The PDK used here is ASAP7 with modified .lib files: the timing, capacitance and power values were changed, while the .lef, .gds and wire RC files are unchanged. All results below are for the modified .lib, and differ from what the original PDK gives.

**config.mk**
```make
export PLATFORM = asap7
export DESIGN_NAME = scanchain_receiver
export DESIGN_NICKNAME = d
export VERILOG_FILES = /design/src/rtl/scanchain_pkg.sv /design/src/rtl/scan_sync.sv /design/src/rtl/scanchain_receiver.sv
export SDC_FILE = /design/constraint.sdc
export NUM_CORES = 1
export LEC_CHECK = 0
export BUFFER_PORTS_ARGS = -buffer_cell BUFx2_ASAP7_75t_R
export CAP_MARGIN = 20
export CORE_MARGIN = 1.2
export CORE_UTILIZATION = 64
export CORNER = TC
export CTS_CLUSTER_DIAMETER = 40
export CTS_CLUSTER_SIZE = 40
export DETAILED_ROUTE_END_ITERATION = 7
export PLACE_DENSITY = 0.86
export RECOVER_POWER = 50
export SYNTH_ARGS = -nofsm -noshare
export SYNTH_HDL_FRONTEND = slang
export SYNTH_SLANG_ARGS = --single-unit
export TC_NLDM_LIB_FILES = /design/modified/asap7sc7p5t_AO_RVT_TT_nldm_211120.lib /design/modified/asap7sc7p5t_INVBUF_RVT_TT_nldm_220122.lib /design/modified/asap7sc7p5t_OA_RVT_TT_nldm_211120.lib /design/modified/asap7sc7p5t_SIMPLE_RVT_TT_nldm_211120.lib /design/modified/asap7sc7p5t_SEQ_RVT_TT_nldm_220123.lib
```
**constraint.sdc**
```tcl
# times in ps, capacitances in fF
create_clock -name clk -period 1155 [get_ports clk]
set_clock_uncertainty 15 [all_clocks]
set_input_delay 57.75 -clock clk [delete_from_list [all_inputs] [get_ports clk]]
set_output_delay 57.75 -clock clk [all_outputs]
set_load 2 [all_outputs]
```
**src/rtl/scanchain_pkg.sv**
```systemverilog
// Shared scan-chain frame geometry and receiver state encoding,
// used by both the scan-chain writer and the receiver.
package scanchain_pkg;

  localparam int ADDR_BITS    = 12;
  localparam int PAYLOAD_BITS = 160;
  localparam int FRAME_BITS   = ADDR_BITS + PAYLOAD_BITS;

  // Counter must hold FRAME_BITS+1 so over-long frames stay distinguishable.
  function automatic int cnt_width(input int frame_bits);
    return $clog2(frame_bits + 2);
  endfunction

  localparam int CNT_BITS = cnt_width(FRAME_BITS);

  typedef enum logic [0:0] {
    ST_IDLE  = 1'b0,
    ST_SHIFT = 1'b1
  } rx_state_t;

endpackage

```
**src/rtl/scan_sync.sv**
```systemverilog
// Multi-flop synchronizer for one asynchronous scan input, with a history
// flop providing single-cycle rise/fall pulses in the clk domain.
module scan_sync #(
  parameter int STAGES = 2
) (
  input  logic clk,
  input  logic reset,
  input  logic async_in,
  output logic level,
  output logic rise,
  output logic fall
);

  logic [STAGES-1:0] sync_r;
  logic              hist_r;

  // Synchronizer chain and edge-detect history flop.
  always_ff @(posedge clk) begin
    if (reset) begin
      sync_r <= {STAGES{1'b0}};
      hist_r <= 1'b0;
    end else begin
      sync_r <= {sync_r[STAGES-2:0], async_in};
      hist_r <= sync_r[STAGES-1];
    end
  end

  assign level = sync_r[STAGES-1];
  assign rise  = sync_r[STAGES-1] & ~hist_r;
  assign fall  = ~sync_r[STAGES-1] & hist_r;

endmodule

```
**src/rtl/scanchain_receiver.sv**
```systemverilog
// Receives serial scan-chain frames from an asynchronous scan clock domain
// and presents each decoded address/payload/reset-flag on a valid/ready port.
module scanchain_receiver
  import scanchain_pkg::*;
#(
  parameter int ADDR_BITS    = scanchain_pkg::ADDR_BITS,
  parameter int PAYLOAD_BITS = scanchain_pkg::PAYLOAD_BITS,
  parameter int SYNC_STAGES  = 2
) (
  input  logic                    clk,
  input  logic                    reset,
  input  logic                    scan_clk,
  input  logic                    scan_en,
  input  logic                    scan_in,
  input  logic                    scan_reset,
  output logic                    rx_valid,
  input  logic                    rx_ready,
  output logic [ADDR_BITS-1:0]    rx_addr,
  output logic [PAYLOAD_BITS-1:0] rx_payload,
  output logic                    rx_reset,
  output logic                    frame_error,
  output logic                    overflow,
  output logic                    busy
);

  localparam int FRAME_BITS = ADDR_BITS + PAYLOAD_BITS;
  localparam int CNT_BITS   = cnt_width(FRAME_BITS);
  localparam logic [CNT_BITS-1:0] CNT_FULL = CNT_BITS'(FRAME_BITS);
  localparam logic [CNT_BITS-1:0] CNT_SAT  = CNT_BITS'(FRAME_BITS + 1);

  logic sclk_rise_s, en_level_s, en_rise_s, en_fall_s, din_level_s, srst_level_s;

  scan_sync #(.STAGES(SYNC_STAGES)) u_sync_clk (
    .clk(clk), .reset(reset), .async_in(scan_clk),
    .level(), .rise(sclk_rise_s), .fall()
  );
  scan_sync #(.STAGES(SYNC_STAGES)) u_sync_en (
    .clk(clk), .reset(reset), .async_in(scan_en),
    .level(en_level_s), .rise(en_rise_s), .fall(en_fall_s)
  );
  scan_sync #(.STAGES(SYNC_STAGES)) u_sync_in (
    .clk(clk), .reset(reset), .async_in(scan_in),
    .level(din_level_s), .rise(), .fall()
  );
  scan_sync #(.STAGES(SYNC_STAGES)) u_sync_rst (
    .clk(clk), .reset(reset), .async_in(scan_reset),
    .level(srst_level_s), .rise(), .fall()
  );

  rx_state_t               state_r, next_state_s;
  logic [CNT_BITS-1:0]     cnt_r;
  logic [FRAME_BITS-1:0]   shift_r;
  logic                    frame_rst_r;
  logic [SYNC_STAGES:0]    flush_r;
  logic                    armed_r;
  logic                    start_s, load_s, err_s, ovf_s;
  logic                    rx_valid_r, rx_reset_r, frame_error_r, overflow_r, busy_r;
  logic [ADDR_BITS-1:0]    rx_addr_r;
  logic [PAYLOAD_BITS-1:0] rx_payload_r;

  // After reset the synchronizers refill from the pins; a still-high scan_en
  // would look like a fresh rising edge, so frames are only accepted once
  // scan_en has been seen low with the chain flushed.
  always_ff @(posedge clk) begin
    if (reset) begin
      flush_r <= {(SYNC_STAGES+1){1'b0}};
      armed_r <= 1'b0;
    end else begin
      flush_r <= {flush_r[SYNC_STAGES-1:0], 1'b1};
      if (flush_r[SYNC_STAGES] && !en_level_s) begin
        armed_r <= 1'b1;
      end else begin
        armed_r <= armed_r;
      end
    end
  end

  // FSM state register.
  always_ff @(posedge clk) begin
    if (reset) begin
      state_r <= ST_IDLE;
    end else begin
      state_r <= next_state_s;
    end
  end

  // FSM next-state logic.
  always_comb begin
    next_state_s = state_r;
    case (state_r)
      ST_IDLE: begin
        if (en_rise_s && armed_r) next_state_s = ST_SHIFT;
        else                      next_state_s = ST_IDLE;
      end
      ST_SHIFT: begin
        if (en_fall_s) next_state_s = ST_IDLE;
        else           next_state_s = ST_SHIFT;
      end
      default: next_state_s = ST_IDLE;
    endcase
  end

  // FSM outputs: frame start and end-of-frame disposition.
  always_comb begin
    start_s = 1'b0;
    load_s  = 1'b0;
    err_s   = 1'b0;
    ovf_s   = 1'b0;
    case (state_r)
      ST_IDLE: start_s = en_rise_s && armed_r;
      ST_SHIFT: begin
        if (en_fall_s) begin
          load_s = (cnt_r == CNT_FULL) && (!rx_valid_r || rx_ready);
          ovf_s  = (cnt_r == CNT_FULL) && rx_valid_r && !rx_ready;
          err_s  = (cnt_r != CNT_FULL);
        end else begin
          load_s = 1'b0;
        end
      end
      default: start_s = 1'b0;
    endcase
  end

  // Bit counter, shift register and sticky reset-write flag.
  always_ff @(posedge clk) begin
    if (reset || start_s) begin
      cnt_r       <= {CNT_BITS{1'b0}};
      shift_r     <= {FRAME_BITS{1'b0}};
      frame_rst_r <= 1'b0;
    end else if (state_r == ST_SHIFT && sclk_rise_s && en_level_s) begin
      if (cnt_r != CNT_SAT) cnt_r <= cnt_r + CNT_BITS'(1);
      if (cnt_r < CNT_FULL) shift_r <= {shift_r[FRAME_BITS-2:0], din_level_s};
      if (srst_level_s) frame_rst_r <= 1'b1;
    end
  end

  // Registered output port; a new load takes priority over an accept.
  always_ff @(posedge clk) begin
    if (reset) begin
      rx_valid_r    <= 1'b0;
      rx_addr_r     <= {ADDR_BITS{1'b0}};
      rx_payload_r  <= {PAYLOAD_BITS{1'b0}};
      rx_reset_r    <= 1'b0;
      frame_error_r <= 1'b0;
      overflow_r    <= 1'b0;
      busy_r        <= 1'b0;
    end else begin
      frame_error_r <= err_s;
      overflow_r    <= ovf_s;
      busy_r        <= (next_state_s == ST_SHIFT);
      if (load_s) begin
        rx_valid_r   <= 1'b1;
        rx_addr_r    <= shift_r[FRAME_BITS-1 -: ADDR_BITS];
        rx_payload_r <= shift_r[PAYLOAD_BITS-1:0];
        rx_reset_r   <= frame_rst_r;
      end else if (rx_ready) begin
        rx_valid_r <= 1'b0;
      end
    end
  end

  assign rx_valid    = rx_valid_r;
  assign rx_addr     = rx_addr_r;
  assign rx_payload  = rx_payload_r;
  assign rx_reset    = rx_reset_r;
  assign frame_error = frame_error_r;
  assign overflow    = overflow_r;
  assign busy        = busy_r;

endmodule

```
**asap7_excerpts/config.mk**
```make
# From asap7/config.mk (excerpt)
# A value set with ?= is a default, which the design's own settings replace.
export DONT_USE_CELLS          = *x1p*_ASAP7* *xp*_ASAP7*
export DONT_USE_CELLS          += SDF* ICG*
export MIN_ROUTING_LAYER       ?= M2
export MIN_CLK_ROUTING_LAYER   ?= M4
export MAX_ROUTING_LAYER       ?= M7
```
**asap7_excerpts/tech.lef**
```lef
# From asap7/lef/asap7_tech_1x_201209.lef (excerpt)
LAYER M2
  TYPE ROUTING ;
  DIRECTION HORIZONTAL ;
  WIDTH 0.018 ;
  PITCH 0.045 0.036 ;
END M2
LAYER M3
  TYPE ROUTING ;
  DIRECTION VERTICAL ;
  PITCH 0.036 ;
  WIDTH 0.018 ;
END M3
LAYER M4
  TYPE ROUTING ;
  DIRECTION HORIZONTAL ;
  PITCH 0.048 ;
  WIDTH 0.024 ;
END M4
LAYER M5
  TYPE ROUTING ;
  DIRECTION VERTICAL ;
  PITCH 0.048 ;
  WIDTH 0.024 ;
END M5
LAYER M6
  TYPE ROUTING ;
  DIRECTION HORIZONTAL ;
  PITCH 0.064 ;
  WIDTH 0.032 ;
END M6
LAYER M7
  TYPE ROUTING ;
  DIRECTION VERTICAL ;
  PITCH 0.064 ;
  WIDTH 0.032 ;
  TYPE ROUTING ;
  DIRECTION VERTICAL ;
END M7
# From asap7/lef/asap7sc7p5t_28_R_1x_220121a.lef (excerpt)
SITE asap7sc7p5t
  CLASS CORE ;
  SIZE 0.054 BY 0.270 ;
END asap7sc7p5t
```
**asap7_excerpts/setRC.tcl**
```tcl
# From asap7/setRC.tcl (excerpt)
# Resistance in kohm and capacitance in fF, per um of wire. Final timing uses extracted values instead.
set_layer_rc -layer M2 -resistance 4.62311E-02 -capacitance 1.84542E-01
set_layer_rc -layer M3 -resistance 3.63251E-02 -capacitance 1.53955E-01
set_layer_rc -layer M4 -resistance 2.03083E-02 -capacitance 1.89434E-01
set_layer_rc -layer M5 -resistance 1.93005E-02 -capacitance 1.71593E-01
set_layer_rc -layer M6 -resistance 1.18619E-02 -capacitance 1.76146E-01
set_layer_rc -layer M7 -resistance 1.25311E-02 -capacitance 1.47030E-01
set_wire_rc -signal -resistance 3.23151E-02 -capacitance 1.73323E-01
set_wire_rc -clock -resistance 5.13971E-02 -capacitance 1.44549E-01
```
**asap7_excerpts/modified/cells.lib**
```liberty
/* modified .lib (not the original values) */
/* Excerpt of the modified library that the flow read. Cells: for some kinds of gate, the type with
   the most total area after synthesis (run 1). It also covers part of the worst setup path after
   layout (run 1). Delay tables are given for some arcs of that path, cut to the rows and columns
   near its slews and loads. Of an arc's conditions, only those that set its delay on the path are
   kept. Further tables are examples, with their first few index points only. Units and nominal
   conditions, the same in each file, are given once. Other cells, attributes and tables are
   omitted. */
/* /design/modified/asap7sc7p5t_AO_RVT_TT_nldm_211120.lib (modified) */
library (asap7sc7p5t_AO_RVT_TT_nldm_211120) {
  delay_model : table_lookup;
  capacitive_load_unit (1,ff);
  leakage_power_unit : "1pW";
  time_unit : "1ps";
  voltage_unit : "1V";
  nom_voltage : 0.7;
  lu_table_template (delay_template_7x7_x1) {
    variable_1 : input_net_transition;
    variable_2 : total_output_net_capacitance;
  }
  power_lut_template (power_template_7x7_x1) {
    variable_1 : input_transition_time;
    variable_2 : total_output_net_capacitance;
  }
  cell (AOI211x1_ASAP7_75t_R) {
    area : 0.17496;
    pin (Y) {
      direction : output;
      function : "(!A1 * !B * !C) + (!A2 * !B * !C)";
      max_capacitance : 46.08;
      timing () {
        related_pin : "C";
        timing_sense : negative_unate;
        timing_type : combinational;
        when : "(!A1 * A2 * !B)";
        cell_fall (delay_template_7x7_x1) {
          index_1 ("20, 40");
          index_2 ("0.72, 1.44");
          values ( \
            "16.8141, 21.0671", \
            "22.2023, 28.0057" \
          );
        }
      }
    }
    pin (A1) {
      direction : input;
      capacitance : 0.845993;
    }
    pin (A2) {
      direction : input;
      capacitance : 0.93221;
    }
    pin (B) {
      direction : input;
      capacitance : 0.907092;
    }
    pin (C) {
      direction : input;
      capacitance : 0.993116;
    }
  }
  cell (AOI221x1_ASAP7_75t_R) {
    area : 0.20412;
    leakage_power () {
      value : 107.539;
    }
    pin (Y) {
      direction : output;
      function : "(!A1 * !B1 * !C) + (!A1 * !B2 * !C) + (!A2 * !B1 * !C) + (!A2 * !B2 * !C)";
      max_capacitance : 46.08;
      internal_power () {
        related_pin : "C";
        when : "(!A1 * !A2 * !B1 * !B2)";
        rise_power (power_template_7x7_x1) {
          index_1 ("5, 10");
          index_2 ("0.72, 1.44");
          values ( \
            "0.133518, 0.135512", \
            "0.130627, 0.131618" \
          );
        }
      }
    }
    pin (A1) {
      direction : input;
      capacitance : 0.908745;
    }
    pin (A2) {
      direction : input;
      capacitance : 0.860526;
    }
    pin (B1) {
      direction : input;
      capacitance : 0.908419;
    }
    pin (B2) {
      direction : input;
      capacitance : 0.866338;
    }
    pin (C) {
      direction : input;
      capacitance : 0.895332;
    }
  }
}
/* /design/modified/asap7sc7p5t_INVBUF_RVT_TT_nldm_220122.lib (modified) */
library (asap7sc7p5t_INVBUF_RVT_TT_nldm_211120) {
  lu_table_template (delay_template_7x7_x1) {
    variable_1 : input_net_transition;
    variable_2 : total_output_net_capacitance;
  }
  cell (BUFx2_ASAP7_75t_R) {
    area : 0.0729;
    leakage_power () {
      value : 212.825;
    }
    pin (Y) {
      direction : output;
      function : "A";
      max_capacitance : 92.16;
      timing () {
        related_pin : "A";
        timing_sense : positive_unate;
        timing_type : combinational;
        cell_rise (delay_template_7x7_x1) {
          index_1 ("40, 80, 160, 320");
          index_2 ("23.04, 46.08, 92.16");
          values ( \
            "117.967, 193.195, 343.555", \
            "130.52, 205.846, 356.146", \
            "147.242, 223.021, 373.093", \
            "168.98, 244.294, 394.787" \
          );
        }
      }
    }
    pin (A) {
      direction : input;
      capacitance : 0.678534;
    }
  }
  cell (INVx1_ASAP7_75t_R) {
    area : 0.04374;
    leakage_power () {
      value : 107.433;
    }
    pin (Y) {
      direction : output;
      function : "!A";
      max_capacitance : 46.08;
      timing () {
        related_pin : "A";
        timing_sense : negative_unate;
        timing_type : combinational;
        cell_rise (delay_template_7x7_x1) {
          index_1 ("80, 160");
          index_2 ("1.44, 2.88, 5.76");
          values ( \
            "48.3721, 66.634, 93.4297", \
            "65.8841, 91.2649, 128.606" \
          );
        }
      }
    }
    pin (A) {
      direction : input;
      capacitance : 0.595131;
    }
  }
}
/* /design/modified/asap7sc7p5t_OA_RVT_TT_nldm_211120.lib (modified) */
library (asap7sc7p5t_OA_RVT_TT_nldm_211120) {
  lu_table_template (delay_template_7x7_x1) {
    variable_1 : input_net_transition;
    variable_2 : total_output_net_capacitance;
  }
  cell (OA21x2_ASAP7_75t_R) {
    area : 0.10206;
    leakage_power () {
      value : 304.076;
    }
    pin (Y) {
      direction : output;
      function : "(A1 * B) + (A2 * B)";
      max_capacitance : 92.16;
      timing () {
        related_pin : "A1";
        timing_sense : positive_unate;
        timing_type : combinational;
        cell_rise (delay_template_7x7_x1) {
          index_1 ("5, 10");
          index_2 ("1.44, 2.88, 5.76");
          values ( \
            "35.3386, 41.5173, 52.2414", \
            "37.8867, 44.0612, 54.772" \
          );
        }
      }
    }
    pin (A1) {
      direction : input;
      capacitance : 0.709996;
    }
    pin (A2) {
      direction : input;
      capacitance : 0.74866;
    }
    pin (B) {
      direction : input;
      capacitance : 0.732997;
    }
  }
}
/* /design/modified/asap7sc7p5t_SIMPLE_RVT_TT_nldm_211120.lib (modified) */
library (asap7sc7p5t_SIMPLE_RVT_TT_nldm_211120) {
  lu_table_template (delay_template_7x7_x1) {
    variable_1 : input_net_transition;
    variable_2 : total_output_net_capacitance;
  }
  power_lut_template (power_template_7x7_x1) {
    variable_1 : input_transition_time;
    variable_2 : total_output_net_capacitance;
  }
  cell (AND4x1_ASAP7_75t_R) {
    area : 0.10206;
    leakage_power () {
      value : 102.262;
    }
    pin (Y) {
      direction : output;
      function : "(A * B * C * D)";
      max_capacitance : 46.08;
      timing () {
        related_pin : "B";
        timing_sense : positive_unate;
        timing_type : combinational;
        cell_rise (delay_template_7x7_x1) {
          index_1 ("40, 80, 160, 320");
          index_2 ("0.72, 1.44, 2.88, 5.76, 11.52");
          values ( \
            "45.9697, 51.3797, 60.2265, 76.1746, 106.057", \
            "54.2331, 59.7706, 69.0928, 85.2983, 115.481", \
            "65.9987, 71.7495, 81.1215, 97.4016, 127.803", \
            "83.1889, 89.6427, 99.3856, 116.255, 146.419" \
          );
        }
      }
      internal_power () {
        related_pin : "D";
        rise_power (power_template_7x7_x1) {
          index_1 ("5, 10, 20");
          index_2 ("0.72, 1.44, 2.88");
          values ( \
            "0.0545123, 0.0564424, 0.0589642", \
            "0.05279, 0.0546662, 0.0571459", \
            "0.0504892, 0.0522816, 0.0546844" \
          );
        }
      }
    }
    pin (A) {
      direction : input;
      capacitance : 0.773006;
    }
    pin (B) {
      direction : input;
      capacitance : 0.718277;
    }
    pin (C) {
      direction : input;
      capacitance : 0.714095;
    }
    pin (D) {
      direction : input;
      capacitance : 0.738113;
    }
  }
  cell (NAND3x2_ASAP7_75t_R) {
    area : 0.2916;
    leakage_power () {
      value : 294.803;
    }
    pin (Y) {
      direction : output;
      function : "(!A) + (!B) + (!C)";
      max_capacitance : 92.16;
      timing () {
        related_pin : "A";
        timing_sense : negative_unate;
        timing_type : combinational;
        cell_rise (delay_template_7x7_x1) {
          index_1 ("5, 10, 20");
          index_2 ("1.44, 2.88, 5.76");
          values ( \
            "15.0167, 19.8152, 28.8592", \
            "17.5282, 22.3464, 31.4744", \
            "22.5995, 27.5916, 36.7433" \
          );
        }
      }
    }
    pin (A) {
      direction : input;
      capacitance : 2.98754;
    }
    pin (B) {
      direction : input;
      capacitance : 2.92034;
    }
    pin (C) {
      direction : input;
      capacitance : 2.69468;
    }
  }
  cell (NOR2x1_ASAP7_75t_R) {
    area : 0.08748;
    leakage_power () {
      value : 78.7803;
    }
    pin (Y) {
      direction : output;
      function : "(!A * !B)";
      max_capacitance : 46.08;
      timing () {
        related_pin : "A";
        timing_sense : negative_unate;
        timing_type : combinational;
        cell_rise (delay_template_7x7_x1) {
          index_1 ("5, 10");
          index_2 ("0.72, 1.44");
          values ( \
            "12.5348, 16.324", \
            "14.5655, 18.3847" \
          );
        }
      }
    }
    pin (A) {
      direction : input;
      capacitance : 1.29175;
    }
    pin (B) {
      direction : input;
      capacitance : 1.31216;
    }
  }
  cell (OR2x2_ASAP7_75t_R) {
    area : 0.08748;
    leakage_power () {
      value : 226.781;
    }
    pin (Y) {
      direction : output;
      function : "(A) + (B)";
      max_capacitance : 92.16;
      timing () {
        related_pin : "A";
        timing_sense : positive_unate;
        timing_type : combinational;
        cell_rise (delay_template_7x7_x1) {
          index_1 ("5, 10, 20");
          index_2 ("1.44, 2.88, 5.76");
          values ( \
            "24.484, 28.9485, 36.9349", \
            "26.8186, 31.3042, 39.2942", \
            "31.2747, 35.7023, 43.6892" \
          );
        }
      }
    }
    pin (A) {
      direction : input;
      capacitance : 0.486448;
    }
    pin (B) {
      direction : input;
      capacitance : 0.499933;
    }
  }
  cell (XNOR2x2_ASAP7_75t_R) {
    area : 0.16038;
    leakage_power () {
      value : 392.651;
    }
    pin (Y) {
      direction : output;
      function : "(A * B) + (!A * !B)";
      max_capacitance : 92.16;
      timing () {
        related_pin : "A";
        timing_sense : positive_unate;
        timing_type : combinational;
        when : "B";
        cell_rise (delay_template_7x7_x1) {
          index_1 ("5, 10");
          index_2 ("1.44, 2.88, 5.76");
          values ( \
            "33.7396, 39.4337, 49.2121", \
            "35.5185, 41.2118, 50.9922" \
          );
        }
      }
    }
    pin (A) {
      direction : input;
      capacitance : 1.01156;
    }
    pin (B) {
      direction : input;
      capacitance : 0.977962;
    }
  }
}
/* /design/modified/asap7sc7p5t_SEQ_RVT_TT_nldm_220123.lib (modified) */
library (asap7sc7p5t_SEQ_RVT_TT_nldm_220123) {
  lu_table_template (delay_template_7x7) {
    variable_1 : input_net_transition;
    variable_2 : total_output_net_capacitance;
  }
  power_lut_template (passive_power_template_7x1) {
    variable_1 : input_transition_time;
  }
  cell (DFFHQNx1_ASAP7_75t_R) {
    area : 0.2916;
    leakage_power () {
      value : 367.579;
    }
    pin (QN) {
      direction : output;
      function : "IQN";
      max_capacitance : 46.08;
      timing () {
        related_pin : "CLK";
        timing_sense : non_unate;
        timing_type : rising_edge;
        cell_fall (delay_template_7x7) {
          index_1 ("40, 80");
          index_2 ("1.44, 2.88, 5.76");
          values ( \
            "98.0302, 111.331, 131.222", \
            "110.409, 123.717, 143.62" \
          );
        }
      }
    }
    pin (CLK) {
      direction : input;
      capacitance : 0.621904;
      internal_power () {
        when : "(!D * !QN)";
        fall_power (passive_power_template_7x1) {
          index_1 ("5, 10, 20");
          values ( \
            "0.504977, 0.501956, 0.496765" \
          );
        }
      }
    }
    pin (D) {
      direction : input;
      capacitance : 0.732057;
    }
    ff (IQN,IQNN) {
      clocked_on : "CLK";
      next_state : "!D";
    }
  }
}
```
The following results are with the modified .lib, not the original.
* Cells and area after synthesis (run 1), for the excerpt's cell types
** Cells by type
- DFFHQNx1 :: number 372, total area 108.475 sq um
- AOI221x1 :: number 173, total area 35.313 sq um
- AOI211x1 :: number 173, total area 30.268 sq um
- AND4x1 :: number 175, total area 17.860 sq um
- BUFx2 :: number 137, total area 9.987 sq um
- INVx1 :: number 187, total area 8.179 sq um
- NOR2x1 :: number 12, total area 1.050 sq um
- OA21x2 :: number 8, total area 0.816 sq um
- OR2x2 :: number 5, total area 0.437 sq um
- NAND3x2 :: number 1, total area 0.292 sq um
- XNOR2x2 :: number 1, total area 0.160 sq um
- types not in the excerpt (18) :: number 262, total area 24.859 sq um
- total :: number 1506, total area 237.698 sq um

* Cell delays on the worst setup path of the routed design (run 1)
Loads are pin plus wire capacitance. Wire resistance can move a delay away from a plain table lookup.
** Start of the path
- Path kind :: flip-flop to flip-flop
- Launch clock arrival :: 178.9 ps
** Arc by arc
- DFFHQNx1 :: arc CLK->QN, transitions rise->fall, input wire delay 0.0 ps, input slew 74.2 ps, fanout 7, load 5.18 fF, arc delay 137.7 ps, arrival at the output 316.6 ps
- INVx1 :: arc A->Y, transitions fall->rise, input wire delay 0.2 ps, input slew 82.5 ps, fanout 4, load 3.43 fF, arc delay 72.5 ps, arrival at the output 389.3 ps
- AND4x1 :: arc B->Y, transitions rise->rise, input wire delay 0.1 ps, input slew 86.6 ps, fanout 2, load 3.80 fF, arc delay 75.1 ps, arrival at the output 464.6 ps
- BUFx2 :: arc A->Y, transitions rise->rise, input wire delay 0.2 ps, input slew 55.6 ps, fanout 72, load 64.69 fF, arc delay 247.2 ps, arrival at the output 712.0 ps
- BUFx2 :: arc A->Y, transitions rise->rise, input wire delay 11.8 ps, input slew 513.0 ps, fanout 49, load 42.71 fF, arc delay 253.8 ps, arrival at the output 977.6 ps
- AND4x1 :: arc B->Y, transitions rise->rise, input wire delay 10.7 ps, input slew 340.4 ps, fanout 1, load 1.24 fF, arc delay 90.0 ps, arrival at the output 1078.3 ps
- AOI211x1 :: arc C->Y, transitions rise->fall, input wire delay 0.2 ps, input slew 31.9 ps, fanout 1, load 0.90 fF, arc delay 21.3 ps, arrival at the output 1099.7 ps
** End of the path
- Arrival time :: 1099.8 ps
- Data required time :: 1286.6 ps
- Setup slack :: 186.8 ps

The following results are with the modified .lib, not the original.
==> results of run 1 <==
## power breakdown
part	switching [mW]	total [mW]	internal [mW]
sequential	0.000481	0.334	0.334
clock	0.135	0.164	0.0291
combinational	0.0104	0.0126	0.00207
## layout make-up
| type | instances | area [um2] |
|---|---|---|
| Clock inverter | 1 | 0.5540 |
| Clock buffer | 13 | 2.056 |
| Tap cell | 140 | 4.082 |
| Timing Repair Buffer | 241 | 18.57 |
| Sequential cell | 372 | 108.5 |
| Multi-Input combinational cell | 753 | 104.6 |
| Inverter | 188 | 8.223 |
| Fill cell | 1733 | 116.8 |
## layer usage
metal	vias to the layer above	track usage	routed length [um]
M7	-	0	0
M6	0	0	0
M5	0	0.01425	96
M4	120	0.01795	311
M3	757	0.2237	2210
M2	8118	0.2709	1771
M1	5688	-	-
## placed cells by master, fill, tap and decap left out, drive strengths merged
master / count
DFFHQN: 372
BUF: 254
INV: 188
AND3: 178
AND4: 175
AOI211: 173
AOI221: 173
NOR2: 12
OA21: 8
AND2: 6
OR2: 5
OR3: 5
OAI21: 3
OR5: 2
OR4: 2
AOI21: 2
OA211: 2
AO21: 2
NAND3: 1
NAND2: 1
XNOR2: 1
XOR2: 1
NOR3: 1
CKINVDC: 1
## worst paths after layout
kind | startpoint | to | slack (ps) | cells past startpoint
max | busy$_SDFF_PP0_ | shift_r[17]$_SDFFE_PP0P_ | 187 | 6
min | rx_ready | rx_valid$_SDFFE_PP0P_ | 11 | 5
max reg2reg | busy$_SDFF_PP0_ | shift_r[17]$_SDFFE_PP0P_ | 187 | 6
min reg2reg | u_sync_rst.sync_r[0]$_SDFF_PP0_ | u_sync_rst.sync_r[1]$_SDFF_PP0_ | 57 | 1
## registers in the layout, indices dropped and copies added, names as in the netlist
signal,flops
u_sync_rst.sync_r,2
busy,1
rx_valid,1
frame_error,1
flush_r,3
shift_r,172
armed_r,1
rx_addr,12
u_sync_clk.hist_r,1
frame_rst_r,1
u_sync_en.hist_r,1
overflow,1
u_sync_in.sync_r,2
u_sync_en.sync_r,2
rx_reset,1
cnt_r,8
rx_payload,160
u_sync_clk.sync_r,2
## kinds of logic after synthesis
kind of cell / Yosys count
compound gates: 363
buf+inv: 381
xor+xnor: 2
simple gates: 388
flops: 372
## through the flow
step,worst slack [ps],hold slack [ps],area (um2),total power [mW]
floorplan,657.4,48.95,237.7,0.3594
global placement,376.0,69.86,242.2,0.3600
detailed placement,362.4,71.10,242.2,0.3601
CTS,324.1,2.357,247.0,0.5116
global route,157.0,12.97,246.6,0.5207
finish,186.8,11.47,246.6,0.5107
## worst min-delay path: cells and delay by family
family / cells / cell delay, ps
AOI/OAI and AO/OA: 1 / 33
buffers and inverters: 3 / 83
and+or+nand+nor: 1 / 72
==> results.sh, run 1 <==
export IMPL_path_cells="INVx1 -> AND4x1 -> BUFx2 -> BUFx2 -> AND4x1 -> AOI211x1"
export IMPL_area_growth_pct=3.729
export IMPL_first_global_vias=13756
export IMPL_initial_core_util=0.6542
export IMPL_clk_pin_slew_worst_paths_ps=77
export IMPL_cts_inserted_buffers=13
export IMPL_tightest_slew_ps=594.9
export IMPL_yosysMostFrequentCell="DFFHQNx1"
export IMPL_worstHoldPathType="in -> reg"
export IMPL_port_buffer_count=183
export IMPL_io_pins=184
export IMPL_violations="slew limit"
export IMPL_routedWlPerCell_um=2.570
export IMPL_worstPathArrival_ps=1100
export IMPL_clk_latency_ps=183
export IMPL_path_class="reg -> reg"
export IMPL_crit_path_end_kind="flip-flop"
export IMPL_tns_ps=0
export IMPL_path_max_fanout=72
export IMPL_hpwl_mm=2.648
export IMPL_die_area_um2=469.6
export IMPL_vdd_drop_max_mv=1.302
export IMPL_clockBufferDepth=3
export IMPL_route_vias_total=14683
export IMPL_synth_area_leaders="DFFHQNx1, AOI221x1, AOI211x1"
export IMPL_synth_comb_area_leader="compound AO/OA/AOI/OAI gates"
export IMPL_hold_viol=0
export IMPL_stdcell_count=1708
export IMPL_synth_nets=1513
export IMPL_drive_above_1_share=0.1792
export IMPL_cts_sinks=372
export IMPL_netlist_instances=1506
export IMPL_cp_start_kind="flip-flop"
export IMPL_route_detailed_drc=0
export IMPL_synth_async_sr_flop_share=0
export IMPL_grt_first_pass_wirelength_mm=7.149
export IMPL_core_area_um2=363.3
export IMPL_synthTopCellsByCount="DFFHQNx1, INVx1, AND3x1, AND4x1"
export IMPL_crit_buf_inv=3
export IMPL_synth_simple_area_share=0.1551
export IMPL_critPathSlowestCell="BUFx2"
export IMPL_critPathRequiredTime_ps=1287
export IMPL_clock_root_buffer="BUFx4"
export IMPL_max_stage_delay_ps=254
export IMPL_grt_util_all_layers=0.1089
export IMPL_firstDrtPassIters=4
export IMPL_p_leak_nw=292.8
export IMPL_antenna_left=0
export IMPL_rsz0062_at_grt="false"
export IMPL_final_util=0.6786
export IMPL_min_period_ps=968.2
export IMPL_vias_per_cell=8.597
export IMPL_crit_family="buffers and inverters"
export IMPL_synth_compound_area_frac=0.2835
export IMPL_die_w_um=21.67
export IMPL_drtIter0Drc=559
export IMPL_nNetsFinal=1576
export IMPL_relSlewSlack=-0.8591
export IMPL_synthesis_area_um2=237.7
export IMPL_hold_buffers=29
export IMPL_synth_warnings=1
export IMPL_ys_flop_type="DFFHQNx1"
export IMPL_syn_area_per_cell_um2=0.1578
export IMPL_ys_ff_latch=372
export IMPL_finalWeightedCongestion=0.5430
export IMPL_cts_tree="done"
export IMPL_synth_top_area_frac=0.4564
export IMPL_rows=70
export IMPL_dpl_cell_count=1665
export IMPL_wirelength_mm=4.390
export IMPL_yosysSeqAreaShare=0.4564
export IMPL_synth_cell_types=29
export IMPL_period_share=0.8383
export IMPL_htree_levels=1
export IMPL_outcome="complete, but fails checks"
export IMPL_slew_viol_final=416
export IMPL_chipHeight_um=21.67
export IMPL_cap_viol_max_count=0
export IMPL_synthAdderAreaFrac=0
export IMPL_setup_viol_count_final=0
export IMPL_post_cts_setup_buffer_count=0
export IMPL_power_density_nw_per_um2=2071
export IMPL_diodes=0
export IMPL_grt_max_degree=89
export IMPL_synth_xor_area_share=0.001349
export IMPL_overflow=0
export IMPL_synth_top_area_cell="DFFHQNx1"
export IMPL_fmax_mhz=1033
(Power assumes the default switching activity.)
==> run 2: changes to the inputs <==
--- a/config.mk
+++ b/config.mk
@@ -8,12 +8,12 @@
 export BUFFER_PORTS_ARGS = -buffer_cell BUFx2_ASAP7_75t_R
 export CAP_MARGIN = 20
 export CORE_MARGIN = 1.2
-export CORE_UTILIZATION = 64
+export CORE_UTILIZATION = 54
 export CORNER = TC
 export CTS_CLUSTER_DIAMETER = 40
 export CTS_CLUSTER_SIZE = 40
 export DETAILED_ROUTE_END_ITERATION = 7
-export PLACE_DENSITY = 0.86
+export PLACE_DENSITY = 0.77
 export RECOVER_POWER = 50
 export SYNTH_ARGS = -nofsm -noshare
 export SYNTH_HDL_FRONTEND = slang
==> constraint.sdc (replaced) <==
# times in ps, capacitances in fF
create_clock -name clk -period 830 [get_ports clk]
set_clock_uncertainty 15 [all_clocks]
set_input_delay 41.5 -clock clk [delete_from_list [all_inputs] [get_ports clk]]
set_output_delay 41.5 -clock clk [all_outputs]
set_load 2 [all_outputs]
The following results are with the modified .lib, not the original.
==> run 2 against run 1 <==
Against the previous run:
- the flow still finishes with violations (slew limit)
- register-to-register slack worse by 140 ps
- count of clock-buffer cells in the layout did not move
- maximum frequency increased by 24%
- total power grew 39%
- hold slack better by 3.0 ps
- core utilization down 11 points
- critical endpoint is now shift_r[166]$_SDFFE_PP0P_
- largest cell class unchanged
==> results.sh, run 2 (synthesis gave the netlist of run 1 again) <==
export IMPL_crit_family="compound AO/OA/AOI/OAI gates"
export IMPL_firstDrtPassIters=4
export IMPL_regArea_um2=108.5
export IMPL_fill_cells=2015
export IMPL_cts_sinks=372
export IMPL_clk_latency_ps=182
export IMPL_clk_pin_slew_worst_paths_ps=75
export IMPL_dpl_cell_count=1677
export IMPL_rows=77
export IMPL_nNetsFinal=1578
export IMPL_setup_viol_count_final=0
export IMPL_fin_area_um2=248.3
export IMPL_largest_reg_flops=172
export IMPL_cp_common_cell="BUFx24"
export IMPL_multi_input_area_um2=104.6
export IMPL_cts_inserted_buffers=13
export IMPL_port_buffer_count=183
export IMPL_routedWlPerCell_um=2.606
export IMPL_stdcell_count=1724
export IMPL_p_leak_nw=299.5
export IMPL_critPathRequiredTime_ps=976
export IMPL_drtIter0Drc=524
export IMPL_cap_viol_max_count=0
export IMPL_final_util=0.5714
export IMPL_grt_first_pass_wirelength_mm=7.246
export IMPL_area_growth_pct=4.441
export IMPL_hpwl_mm=2.612
export IMPL_regMostFlops="shift_r"
export IMPL_power_share_clock=0.322
export IMPL_hold_viol=0
export IMPL_cts_tree="done"
export IMPL_path_class="reg -> reg"
export IMPL_combPwrFrac=0.025
export IMPL_power_density_nw_per_um2=2869
export IMPL_whs_ps=14.47
export IMPL_core_area_um2=434.5
export IMPL_violations="slew limit"
export IMPL_relSlewSlack=-0.9014
export IMPL_clockBufferDepth=3
export IMPL_crit_path_end_kind="flip-flop"
export IMPL_p_int_mw=0.5078
export IMPL_grt_max_degree=174
export IMPL_tightest_slew_ps=608.4
export IMPL_io_pins=184
export IMPL_htree_levels=1
export IMPL_rsz0062_at_grt="false"
export IMPL_path_max_fanout=72
export IMPL_finalWeightedCongestion=0.5476
export IMPL_max_stage_delay_ps=131
export IMPL_pwr_share_seq=0.653
export IMPL_clock_root_buffer="BUFx4"
export IMPL_power_switching_mw=0.2042
export IMPL_route_vias_total=14802
export IMPL_crit_buf_inv=2
export IMPL_final_common_cell="DFFHQNx1"
export IMPL_first_global_vias=13777
export IMPL_final_cell_mix="DFFHQNx1, BUFx2, INVx1, AND3x1, AND4x1"
export IMPL_chipHeight_um=23.38
export IMPL_vdd_drop_max_mv=1.585
export IMPL_antenna_left=0
export IMPL_path_cells="OR2x2 -> AO21x2 -> NAND3x2 -> BUFx24 -> BUFx24 -> AOI211x1"
export IMPL_period_share=0.9437
export IMPL_route_detailed_drc=0
export IMPL_min_period_ps=783.3
export IMPL_worstHoldPathType="in -> reg"
export IMPL_die_area_um2=546.6
export IMPL_swShare=0.2867
export IMPL_diodes=0
export IMPL_wirelength_mm=4.493
export IMPL_critPathSlowestCell="DFFHQNx1"
export IMPL_die_w_um=23.38
export IMPL_tns_ps=0
export IMPL_initial_core_util=0.5471
export IMPL_worstPathArrival_ps=929
export IMPL_fmax_mhz=1277
export IMPL_slew_viol_final=412
export IMPL_drive_above_1_share=0.1809
export IMPL_dpl_instance_area_um2=243.5
export IMPL_outcome="complete, but fails checks"
export IMPL_overflow=0
export IMPL_grt_util_all_layers=0.09468
export IMPL_vias_per_cell=8.586
export IMPL_cp_start_kind="flip-flop"
## run 2: power groups by stage
stage / Clock, mW / Combinational [mW] / Sequential, mW
2_1_floorplan: 0 / 0.0149 / 0.485
3_3_place_gp: 0 / 0.0161 / 0.485
3_5_place_dp: 0 / 0.0162 / 0.485
4_1_cts: 0.232 / 0.0185 / 0.465
5_1_grt: 0.244 / 0.0184 / 0.466
6_report: 0.229 / 0.0177 / 0.465
## run 2: per-layer routing
metal / vias up / GRT usage / routed length, um
M1: 5692 / - / -
M2: 8256 / 0.2337 / 1838
M3: 711 / 0.1926 / 2250
M4: 143 / 0.01704 / 285
M5: 0 / 0.01612 / 118
M6: 0 / 0 / 0
M7: - / 0 / 0
## run 2: final timing paths
kind	endpoint	cells past startpoint	slack (ps)	from
worst min-delay path	u_sync_rst.sync_r[0]$_SDFF_PP0_	7	14	scan_reset
worst max-delay path	shift_r[166]$_SDFFE_PP0P_	6	47	cnt_r[5]$_SDFFE_PP0P_
worst max register to register	shift_r[166]$_SDFFE_PP0P_	6	47	cnt_r[5]$_SDFFE_PP0P_
worst min register to register	u_sync_rst.sync_r[1]$_SDFF_PP0_	1	63	u_sync_rst.sync_r[0]$_SDFF_PP0_
## run 2: worst min-delay path, delay by kind of cell
| kind | cells | cell delay, ps |
|---|---|---|
| and+or+nand+nor | 1 | 26 |
| buffers and inverters | 6 | 183 |
## run 2: what timing repair did
action | 4_1_cts | 5_1_grt
hold buffers | 32 | 0
endpoints found under the hold margin | 72 | 0
setup buffers | 0 | 0
## run 2: through the flow
| step | setup WS [ps] | power, mW |
|---|---|---|
| after global routing | 67.37 | 0.7283 |
| after global placement | 167.9 | 0.5014 |
| after detailed placement | 154.7 | 0.5015 |
| after floorplan | 332.4 | 0.5000 |
| final | 46.69 | 0.7122 |
| after CTS | 122.0 | 0.7153 |
## run 2: area by class of cell
| class | count | share of cell area |
|---|---|---|
| Inverter | 188 | 0.03312 |
| Timing Repair Buffer | 243 | 0.07993 |
| Tap cell | 154 | 0.01809 |
| Clock inverter | 1 | 0.002232 |
| Sequential cell | 372 | 0.4370 |
| Multi-Input combinational cell | 753 | 0.4214 |
| Clock buffer | 13 | 0.008281 |
==> run 3: changes to the inputs <==
--- a/config.mk
+++ b/config.mk
@@ -5,15 +5,16 @@
 export SDC_FILE = /design/constraint.sdc
 export NUM_CORES = 1
 export LEC_CHECK = 0
+export ABC_AREA = 1
 export BUFFER_PORTS_ARGS = -buffer_cell BUFx2_ASAP7_75t_R
 export CAP_MARGIN = 20
 export CORE_MARGIN = 1.2
-export CORE_UTILIZATION = 54
+export CORE_UTILIZATION = 55
 export CORNER = TC
 export CTS_CLUSTER_DIAMETER = 40
 export CTS_CLUSTER_SIZE = 40
 export DETAILED_ROUTE_END_ITERATION = 7
-export PLACE_DENSITY = 0.77
+export PLACE_DENSITY = 0.78
 export RECOVER_POWER = 50
 export SYNTH_ARGS = -nofsm -noshare
 export SYNTH_HDL_FRONTEND = slang
The following results are with the modified .lib, not the original.
==> run 3 against run 2 <==
Against the previous run:
- the run ends with hold timing, slew limit unresolved
- total power is 7.5% higher
- final cell count is 52% higher
- area after synthesis is 17% higher
- maximum frequency is 3.7% higher
- synthesized cell count is 58% higher
- hold slack worse by 15 ps
- flip-flop and latch count stayed put
- global-route usage is 0.23 points lower
- count of clock-buffer cells in the layout stayed put
==> results.sh, run 3 <==
export IMPL_outcome="complete, but fails checks"
export IMPL_violations="hold timing, slew limit"
export IMPL_synth_top_area_frac=0.3897
export IMPL_min_period_ps=755.3
export IMPL_synth_area_leaders="DFFHQNx1, AOI21x1, INVx1"
export IMPL_synthTopCellsByCount="INVx1, AOI21x1, DFFHQNx1, NAND2x1, OR4x1"
export IMPL_route_detailed_drc=0
export IMPL_cts_inserted_buffers=13
export IMPL_relSlewSlack=-0.3084
export IMPL_yosysMostFrequentCell="INVx1"
export IMPL_hpwl_mm=3.137
export IMPL_first_global_vias=16950
export IMPL_firstDrtPassIters=3
export IMPL_tightest_slew_ps=418.7
export IMPL_regMostFlops="shift_r"
export IMPL_drtIter0Drc=381
export IMPL_synth_comb_area_leader="compound AO/OA/AOI/OAI gates"
export IMPL_power_density_nw_per_um2=2641
export IMPL_clk_pin_slew_worst_paths_ps=67
export IMPL_cap_viol_max_count=0
export IMPL_clk_latency_ps=166
export IMPL_synth_compound_area_frac=0.2969
export IMPL_path_max_fanout=120
export IMPL_cp_start_kind="flip-flop"
export IMPL_nNetsFinal=2461
export IMPL_rsz0062_at_grt="false"
export IMPL_critPathRequiredTime_ps=935
export IMPL_grt_first_pass_wirelength_mm=7.945
export IMPL_cts_sinks=372
export IMPL_r2r_slack_ps=75
export IMPL_final_common_cell="INVx1"
export IMPL_core_area_um2=496.2
export IMPL_worstHoldPathType="in -> reg"
export IMPL_drive_above_1_share=0.1182
export IMPL_antenna_left=0
export IMPL_grt_max_degree=121
export IMPL_htree_levels=1
export IMPL_die_area_um2=619.9
export IMPL_routedWlPerCell_um=1.822
export IMPL_final_util=0.5840
export IMPL_wirelength_mm=4.768
export IMPL_synth_top_area_cell="DFFHQNx1"
export IMPL_fmax_mhz=1324
export IMPL_area_growth_pct=4.096
export IMPL_slew_viol_final=176
export IMPL_finalWeightedCongestion=0.5379
export IMPL_dpl_instance_area_um2=284.0
export IMPL_synthesis_area_um2=278.4
export IMPL_synth_async_sr_flop_share=0
export IMPL_ys_flop_type="DFFHQNx1"
export IMPL_period_share=0.9100
export IMPL_clockBufferDepth=3
export IMPL_hold_viol=1
export IMPL_yosysSeqAreaShare=0.3897
export IMPL_final_cell_mix="INVx1, AOI21x1, DFFHQNx1, BUFx2, NAND2x1"
export IMPL_synth_nets=2393
export IMPL_crit_path_end_kind="flip-flop"
export IMPL_io_pins=184
export IMPL_die_w_um=24.90
export IMPL_vias_per_cell=6.783
export IMPL_chipHeight_um=24.90
export IMPL_cts_tree="done"
export IMPL_worstPathArrival_ps=860
export IMPL_rows=82
export IMPL_totalPowerFinal_mw=0.7654
export IMPL_initial_core_util=0.5611
export IMPL_synthAdderAreaFrac=0
export IMPL_synth_cell_types=27
export IMPL_whs_ps=-0.8524
export IMPL_largest_reg_flops=172
export IMPL_overflow=0
export IMPL_fin_area_um2=289.8
export IMPL_synth_simple_area_share=0.1362
export IMPL_clock_root_buffer="BUFx8"
export IMPL_diodes=0
export IMPL_grt_util_all_layers=0.09239
export IMPL_syn_area_per_cell_um2=0.1167
export IMPL_synth_xor_area_share=0.0005761
export IMPL_path_class="reg -> reg"
export IMPL_port_buffer_count=183
export IMPL_ys_ff_latch=372
export IMPL_vdd_drop_max_mv=1.867
export IMPL_netlist_instances=2386
export IMPL_synth_warnings=1
export IMPL_p_leak_nw=389.4
export IMPL_setup_viol_count_final=0
export IMPL_route_vias_total=17751
export IMPL_tns_ps=0
==> run 3: cell types whose count changed after synthesis, sizes merged, moves of 5 or more <==
cell,change
AOI21,+699
INV,+526
AND3,-174
AOI221,-173
NAND2,+173
AOI211,-172
AND4,-171
OR4,+170
NOR2,+13
AND2,+11
OR3,-5
==> run 3: report_power, final <==
part | switching, mW | total (mW) | internal, mW
logic | 0.0175 | 0.0208 | 0.00310
clock network | 0.203 | 0.281 | 0.0784
registers | 0.000613 | 0.463 | 0.463
total | 0.221 | 0.765 | 0.544
==> run 3: final cells by class <==
cell class / count / area, um2
fill: 2642 / 206.4
clock buffer: 13 / 3.732
multi-input combinational: 1109 / 120.7
clock inverter: 1 / 0.5540
sequential: 372 / 108.5
tap: 164 / 4.782
timing repair buffer: 244 / 19.97
inverter: 714 / 31.52
==> run 3: through the flow <==
step,instances,hold slack [ps],setup slack [ps]
after global routing,2617,6.436,52.60
after detailed placement,2579,63.86,143.3
after global placement,2579,64.04,153.2
final,2617,-0.8524,74.71
after floorplan,2386,34.04,344.7
after CTS,2617,6.549,120.6
==> run 3: worst max-delay path, stage by stage (launching register included) <==
cell	delay (ps)
DFFHQNx1	102
INVx1	62
NAND3x2	143
NOR2x2	71
BUFx24	93
AOI21x1	57
INVx1	33
AOI21x1	24
==> run 3: timing repair <==
item | CTS | global route
endpoints found under the hold margin | 50 | 0
setup buffers | 0 | 0
hold buffers | 24 | 0
==> run 3: logic make-up (layout without fill, tap and decap cells) <==
group,after synthesis,count (layout)
and+or+nand+nor,399,399
AOI/OAI and AO/OA,709,709
xor gates and xnor gates,1,1
buffers and inverters,905,972
DFF,372,372
==> run 3: layer usage <==
metal / part of all wire / global-route usage / wire length (um) / vias to the layer above
M1: - / - / - / 7452
M2: 0.40 / 0.2210 / 1922 / 9477
M6: 0 / 0 / 0 / 0
M4: 0.068 / 0.01906 / 325 / 114
M3: 0.51 / 0.1959 / 2415 / 708
M5: 0.022 / 0.01098 / 104 / 0
M7: 0 / 0 / 0 / -
==> run 3: path summary, 6_finish.rpt <==
path                                endpoint                   from  cells after the start
max reg2reg        shift_r[159]$_SDFFE_PP0P_        busy$_SDFF_PP0_                      7
min reg2reg            flush_r[2]$_SDFF_PP0_  flush_r[1]$_SDFF_PP0_                      1
min          u_sync_clk.sync_r[0]$_SDFF_PP0_               scan_clk                      6
max                shift_r[159]$_SDFFE_PP0P_        busy$_SDFF_PP0_                      7
